File: config.mk
export PLATFORM = asap7
export DESIGN_NAME = l2_req_arbiter
export DESIGN_NICKNAME = d
export VERILOG_FILES = /design/src/rtl/l2_req_arbiter.sv
export SDC_FILE = /design/constraint.sdc
export NUM_CORES = 1
export LEC_CHECK = 0
export ABC_CLOCK_PERIOD_IN_PS = 220
export BUFFER_PORTS_ARGS = -buffer_cell BUFx4_ASAP7_75t_R
export CORE_MARGIN = 1.5
export CORE_UTILIZATION = 30
export CORNER = BC
export CTS_BUF_LIST = BUFx8_ASAP7_75t_R
export DETAILED_ROUTE_END_ITERATION = 8
export SLEW_MARGIN = 40
export SYNTH_ARGS = -nofsm -noshare
export SYNTH_HDL_FRONTEND = slang
export SYNTH_SLANG_ARGS = --single-unit
File: constraint.sdc
# times in ps, capacitances in fF
create_clock -name clk -period 220 [get_ports clk]
set_input_delay 11 -clock clk [delete_from_list [all_inputs] [get_ports clk]]
set_output_delay 11 -clock clk [all_outputs]
set_load 0.5 [all_outputs]
File: src/rtl/l2_req_arbiter.sv
// Merges dcache, icache and prefetch requests onto the single L1-to-L2 request
// channel: dc/ic round-robin, prefetch lowest with anti-starvation, 2-entry output FIFO.
module l2_req_arbiter #(
    parameter int unsigned         DCID_W    = 5,
    parameter int unsigned         CMD_W     = 3,
    parameter int unsigned         PCSIGN_W  = 13,
    parameter int unsigned         LADDR_W   = 39,
    parameter int unsigned         SPTBR_W   = 38,
    parameter logic [CMD_W-1:0]    PF_CMD    = 3'd7,
    parameter logic [DCID_W-1:0]   PF_DCID   = 5'd31,
    parameter int unsigned         PF_STARVE = 15
) (
    input  logic                clk,
    input  logic                reset,

    input  logic                dc_req_valid,
    output logic                dc_req_retry,
    input  logic [DCID_W-1:0]   dc_req_dcid,
    input  logic [CMD_W-1:0]    dc_req_cmd,
    input  logic [PCSIGN_W-1:0] dc_req_pcsign,
    input  logic [LADDR_W-1:0]  dc_req_laddr,
    input  logic [SPTBR_W-1:0]  dc_req_sptbr,

    input  logic                ic_req_valid,
    output logic                ic_req_retry,
    input  logic [DCID_W-1:0]   ic_req_dcid,
    input  logic [CMD_W-1:0]    ic_req_cmd,
    input  logic [PCSIGN_W-1:0] ic_req_pcsign,
    input  logic [LADDR_W-1:0]  ic_req_laddr,
    input  logic [SPTBR_W-1:0]  ic_req_sptbr,

    input  logic                pf_req_valid,
    output logic                pf_req_retry,
    input  logic [LADDR_W-1:0]  pf_req_laddr,
    input  logic [SPTBR_W-1:0]  pf_req_sptbr,

    output logic                l1tol2_req_valid,
    input  logic                l1tol2_req_retry,
    output logic [DCID_W-1:0]   l1tol2_req_dcid,
    output logic [CMD_W-1:0]    l1tol2_req_cmd,
    output logic [PCSIGN_W-1:0] l1tol2_req_pcsign,
    output logic [LADDR_W-1:0]  l1tol2_req_laddr,
    output logic [SPTBR_W-1:0]  l1tol2_req_sptbr
);

    localparam int unsigned ENT_W = DCID_W + CMD_W + PCSIGN_W + LADDR_W + SPTBR_W;
    localparam int unsigned PFW_W = $clog2(PF_STARVE + 1);
    localparam logic [PFW_W-1:0] PF_MAX = PFW_W'(PF_STARVE);

    typedef enum logic [1:0] {GNT_NONE, GNT_DC, GNT_IC, GNT_PF} grant_e;
    typedef enum logic {RR_DC, RR_IC} rr_e;

    logic [ENT_W-1:0] r_mem [2];
    logic             r_wptr;
    logic             r_rptr;
    logic [1:0]       r_count;
    rr_e              r_rr_last;
    logic [PFW_W-1:0] r_pf_wait;

    grant_e           w_grant;
    logic             w_space;
    logic             w_push;
    logic             w_pop;
    logic [ENT_W-1:0] w_entry;

    // Space comes from the registered count only; a same-cycle pop does not free a slot.
    assign w_space = (r_count != 2'd2);
    assign w_push  = (w_grant != GNT_NONE);
    assign w_pop   = l1tol2_req_valid && !l1tol2_req_retry;

    always_comb begin
        w_grant = GNT_NONE;
        if (reset && w_space) begin
            if (pf_req_valid && (r_pf_wait == PF_MAX))
                w_grant = GNT_PF;
            else if (dc_req_valid && ic_req_valid)
                w_grant = (r_rr_last == RR_DC) ? GNT_IC : GNT_DC;
            else if (dc_req_valid)
                w_grant = GNT_DC;
            else if (ic_req_valid)
                w_grant = GNT_IC;
            else if (pf_req_valid)
                w_grant = GNT_PF;
        end
    end

    always_comb begin
        w_entry = '0;
        case (w_grant)
            GNT_DC:  w_entry = {dc_req_dcid, dc_req_cmd, dc_req_pcsign, dc_req_laddr, dc_req_sptbr};
            GNT_IC:  w_entry = {ic_req_dcid, ic_req_cmd, ic_req_pcsign, ic_req_laddr, ic_req_sptbr};
            GNT_PF:  w_entry = {PF_DCID, PF_CMD, {PCSIGN_W{1'b0}}, pf_req_laddr, pf_req_sptbr};
            default: w_entry = '0;
        endcase
    end

    assign dc_req_retry = (w_grant != GNT_DC);
    assign ic_req_retry = (w_grant != GNT_IC);
    assign pf_req_retry = (w_grant != GNT_PF);

    always_ff @(posedge clk or negedge reset) begin
        if (!reset) begin
            r_mem[0]  <= '0;
            r_mem[1]  <= '0;
            r_wptr    <= 1'b0;
            r_rptr    <= 1'b0;
            r_count   <= '0;
            r_rr_last <= RR_IC;
            r_pf_wait <= '0;
        end else begin
            if (w_push) begin
                r_mem[r_wptr] <= w_entry;
                r_wptr        <= ~r_wptr;
            end
            if (w_pop)
                r_rptr <= ~r_rptr;
            r_count <= r_count + 2'(w_push) - 2'(w_pop);

            if (w_grant == GNT_DC)
                r_rr_last <= RR_DC;
            else if (w_grant == GNT_IC)
                r_rr_last <= RR_IC;

            if (!pf_req_valid || (w_grant == GNT_PF))
                r_pf_wait <= '0;
            else if (r_pf_wait != PF_MAX)
                r_pf_wait <= r_pf_wait + PFW_W'(1);
        end
    end

    assign l1tol2_req_valid = (r_count != 2'd0);
    assign {l1tol2_req_dcid, l1tol2_req_cmd, l1tol2_req_pcsign,
            l1tol2_req_laddr, l1tol2_req_sptbr} = r_mem[r_rptr];

endmodule

Word level (Yosys, flattened, before mapping)
Index checks and enable logic that the tools add are counted.
Widths: inputs -> output; s select.
- logic and storage cells: 56
- register bits: 205
- order comparisons: 3
- add/sub/neg operators: 3
- mux-type cells: 18
- eq/ne operators: 9
- reduce and logical (&&, ||, !) cells: 12
- bitwise gates (word level): 4
- operators with widths (cell ; number):
    $mux 98 ; 4
    $pmux 98 s3 ; 1
    $bwmux 196 ; 1
    $demux 98 s1 ; 1
    $mux 2 ; 7
    $mux 4 ; 2
    $reduce_bool 2->1 ; 4
    $ne 2x2->1 const B ; 3
    $logic_and 1x1->1 ; 5
    $add 4x1->4 const B ; 1
    $eq 2x2->1 const B ; 2
    $eq 4x4->1 const B ; 1
    $ge 2x2->1 const B ; 2
    $ne 4x4->1 const B ; 1
    $not 1->2 ; 2
    $add 2x1->2 ; 1
    $eq 2x1->1 const B ; 1
    $logic_not 1->1 ; 2
    $lt 2x1->1 const B ; 1
    $mux 1 ; 2
    $ne 2x1->1 const B ; 1
    $not 1->1 ; 2
    $sub 2x1->2 ; 1
    $logic_or 1x1->1 ; 1

Depth between registers and ports, before layout
- depth in word-level cells: 9
- mapped depth: 8

Least setup slack after synthesis
OpenSTA, ideal clock, no wires.
- kind: register to register
- start point: register r_pf_wait[0]
- end point: register r_mem[110] (netlist name)
- cell stages (with the launch flop): 8
- clock period less this slack: 216.9 ps
- buffers on the path: 2
- required time: 205.4 ps
- setup slack: 3.1 ps
- arrival time: 202.3 ps
- setup time: 14.6 ps
- cell sequence: DFFASRHQNx1 -> OR3x1 -> OR3x2 -> NAND2x2 -> BUFx3 -> BUFx4f -> AO32x1 -> OA21x2
- longest elaborated chain between the ends: 7
- elaborated cells on any way between the ends: 10
- RTL lines (element ; RTL line ; text):
    from (decl) ; 58 ; logic [PFW_W-1:0] r_pf_wait;
    from (signal assigned) ; 127 ; r_pf_wait <= r_pf_wait + PFW_W'(1);
    $eq 4x4->1 * ; 74 ; if (pf_req_valid && (r_pf_wait == PF_MAX))
    $logic_and 1x1->1 * ; 74 ;
    $mux 2 * ; 74 ;
    $mux 2 * ; 73 ; if (reset && w_space) begin
    $eq 2x2->1 or $eq 2x1->1 (tied branches) ; 89 ; case (w_grant)
    $pmux 98 s3 ; 89 ;
    $bwmux 196 ; 112 ; r_mem[r_wptr] <= w_entry;
    to (signal, indexed assignment) ; 112 ;
    to (decl) ; 53 ; logic [ENT_W-1:0] r_mem [2];
Mark *: on every way between the ends. The rest lies on a longest branch, timed or not.
A chain may end at the register's enable or synchronous reset.

Worst setup path in the final report
- start point: register r_pf_wait[1]
- end point: register r_mem[112] (netlist name)
Same word-level chain as after synthesis.

==> summary.md <==
| Metric | Value |
|---|---|
| H-Tree Depth | `1` |
| Fin crit share | `1.08` |
| Detail Route Antenna Nets | `0` |
| Gr usage total | `0.0987` |
| Headroom to the max-slew limit | `0.465` |
| Total core area | `585 µm²` |
| Design Area, Final | `296 µm²` |
| R2R depth | `8` |
| Reg2Reg Launch Point | `r_pf_wait[1]$_DFFE_PN0P_` |
| Gpl congestion | `0.582` |
| IO Port Bufs | `380` |
| Crit path time final | `237 ps` |
| Nets | `2,687` |
| Measured slew at the worst slew-check pin | `171 ps` |
| Failing checks | `negative setup slack` |
| Layout area overhead | `65.5%` |
| Setup crit start kind | `flip-flop` |
| Internal | `7.49 mW` |
| Cell count after synthesis | `1,297` |
| Hold WC Path Type | `in -> reg` |
| Num Clock Sinks | `205` |
| Critical path class | `reg -> reg` |
| Clock transition at path regs | `12 ps` |
| Placed cell areas | `232 µm²` |
| Average cell area after synthesis | `0.138 µm²` |
| Clock Latency Late Sink | `64 ps` |
| Critical path's slowest cell | `DFFASRHQNx1` |
| CTS tree | `done` |
| Slowest stage delay, CP | `43 ps` |
| Post-DP HPWL | `4.14 mm` |
| Clk buf depth | `3` |
| Leakage | `174 nW` |
| Wl on M2 | `2.23 mm` |
| Worst path required time | `267 ps` |
| Die area | `751 µm²` |
| Hold endpoint | `r_mem[79]$_DFFE_PN0P_` |
| HP Start | `dc_req_pcsign[2]` |
| Starting density of the core | `0.305` |
| Wire length on M4 | `789 µm` |
| Sw Ratio | `0.339` |
| Hold depth | `5` |
| Run status | `finished, violations left` |
| Maximum vdd drop | `9.18 mV` |
| Cell chain of the critical path | `OR3x1 -> OR3x2 -> BUFx3 -> NAND2x2 -> BUFx6f -> BUFx6f -> AO32x1 -> OA21x2` |
| CTS buffer count | `26` |
| Critical path peak fanout | `7` |
| Clock group share of total power | `0.107` |
| Setup crit end kind | `flip-flop` |
| Average routed wire per standard cell | `2.49 µm` |
| Cell mode on critical path | `BUFx6f` |
| Finish-stage setup viols | `237` |
| Final-report hold violation count | `0` |
| Final Slew Violations | `0` |
| FF+latch count, synth | `205` |
| Total wire length | `6.49 mm` |
| # fillers | `2,718` |
| Vias | `17,900` |
| Yosys warns | `1` |
| NetSw | `3.85 mW` |
| Largest net degree at the start of global routing | `90` |
| Die Wd | `27.4 µm` |
| Vias in the first global route | `16,700` |
| Share of cells above drive strength 1 | `0.586` |
| Final WS setup | `-17.4 ps` |
| CP Data Arrival Time | `285 ps` |
| Diode count | `0` |
| Async SR Flop Fraction | `1.00` |
| Global route overflow | `0` |
| Ports | `381` |
| Combinational Power Share | `0.627` |
| Die Y-Extent | `27.4 µm` |
| Synth cell types | `28` |
| Clock Skew | `4.66 ps` |
| Max_cap viols | `0` |
| Fmax achieved | `4210 MHz` |
| Vias per std cell | `6.86` |
| Clock root buffer | `BUFx8` |
| DR pass1 iterations | `4` |
| Post-Synthesis Cell Area | `179 µm²` |
| M3 routed WL | `3.13 mm` |
| FF-to-FF setup slack | `-17 ps` |
| First-pass GRT wire length | `9.52 mm` |
| Residual DRC count | `0` |
| Pwr Density | `38,300 nW/µm²` |
| 1st-iter DRT viols | `347` |
| Ys flop type | `DFFASRHQNx1` |
| Site Rows | `89` |
| RSZ-0062 raised after global routing | `yes` |
| FF-to-FF End | `r_mem[112]$_DFFE_PN0P_` |
| Post-synthesis sequential area ratio | `0.435` |
| Hold WS | `4.79 ps` |
| Register share of total power | `0.266` |
| Tot Pwr | `11.3 mW` |
worst max-delay path by stage:
| stage | end | from | cells past startpoint | slack (ps) |
|---|---|---|---|---|
| CTS | dc_req_retry | r_pf_wait[0]$_DFFE_PN0P_ | 6 | -20 |
| detailed placement | r_mem[150]$_DFFE_PN0P_ | r_count[0]$_DFF_PN0_ | 6 | 4 |
| finish | r_mem[112]$_DFFE_PN0P_ | r_pf_wait[1]$_DFFE_PN0P_ | 8 | -17 |
| floorplan | r_mem[110]$_DFFE_PN0P_ | r_pf_wait[0]$_DFFE_PN0P_ | 7 | 3 |
| global route | ic_req_retry | r_pf_wait[0]$_DFFE_PN0P_ | 6 | -24 |
| global placement | r_mem[150]$_DFFE_PN0P_ | r_count[0]$_DFF_PN0_ | 6 | 4 |
metal layers:
layer | track usage | vias up | share of wire
M2 | 0.212 | 9777 | 0.34
M6 | 0 | 0 | 0
M7 | 0 | - | 0
M4 | 0.0364 | 266 | 0.12
M3 | 0.201 | 1283 | 0.48
M5 | 0.0325 | 0 | 0.053
M1 | - | 6535 | -
synthesized netlist by cell type, drive strengths merged (8+ instances only):
library cell,instances,area share
INV,117,0.029
AOI22,22,0.018
AND2,81,0.040
DFFASRHQN,205,0.43
AND3,10,0.0049
AO22,32,0.024
AND4,8,0.0046
BUF,120,0.055
OA21,176,0.10
NOR2,40,0.020
AO21,165,0.081
NAND2,159,0.078
AO32,88,0.057
OA22,41,0.033
AOI21,14,0.0091
area by class of cell:
type	instances	area, µm²	area share
Tap cell	178	5.19	0.0176
Sequential cell	205	77.7	0.263
Clock buffer	33	5.77	0.0195
Clock inverter	11	0.496	0.00168
Inverter	117	5.22	0.0177
Tie cell	205	8.97	0.0303
Timing Repair Buffer	999	102	0.344
Multi-Input combinational cell	854	90.6	0.307
layout by cell type (no fill, tap or decap), types with 8 or more instances in the layout:
cell type    count
AND2x2          80
AND3x1           8
AND4x1           8
AO21x1         164
AO22x1          32
AO32x1          88
AOI21x1         14
AOI22x1         22
BUFx12f         42
BUFx2          469
BUFx3           52
BUFx4          282
BUFx4f          22
BUFx6f         126
BUFx8           33
DFFASRHQNx1    205
INVx1          124
NAND2x1         83
NAND2x2         76
NOR2x1          40
OA21x2         176
OA22x2          41
TIEHIx1        205
per-stage QoR:
step / util / cells / TNS (ps) / setup WS, ps
floorplan: - / 1501 / 0 / 3.06
global placement: 0.396 / 2022 / 0 / 4.13
detailed placement: 0.396 / 2022 / 0 / 4.49
CTS: 0.489 / 2536 / -1051 / -19.9
global route: 0.505 / 2602 / -3757 / -23.8
finish: 0.505 / 2602 / -1658 / -17.4
registers in the layout, indices dropped and copies added (netlist names):
name / count
r_count: 2
r_rr_last: 1
r_mem: 196
r_pf_wait: 4
r_wptr: 1
r_rptr: 1
kinds of logic after synthesis:
| kind of cell | synth area share |
|---|---|
| buf+inv | 0.0836 |
| flops | 0.435 |
| xor+xnor | 0.00269 |
| other cells | 0.000245 |
| simple gates | 0.151 |
| compound gates | 0.327 |
worst max-delay path: cells and delay by family (launching register included):
kind	cells	cell delay, ps
compound gates	2	43
buf+inv	3	54
flops	1	43
simple gates	3	72
power by group through the flow:
stage	registers [mW]	logic [mW]	clock network (mW)
2_1_floorplan	2.89	3.62	0
3_3_place_gp	2.93	5.31	0
3_5_place_dp	2.95	5.33	0
4_1_cts	3.00	6.84	1.23
5_1_grt	3.05	7.39	1.28
6_report	3.01	7.11	1.21
what timing repair did:
action	CTS	global route
setup buffers	27	14
setup endpoints to repair	101	289
hold buffers	423	46
gates resized for setup	306	99
hold endpoints to repair	319	86
cloned	21	12
pin swaps	93	92
(Power assumes the default switching activity.)
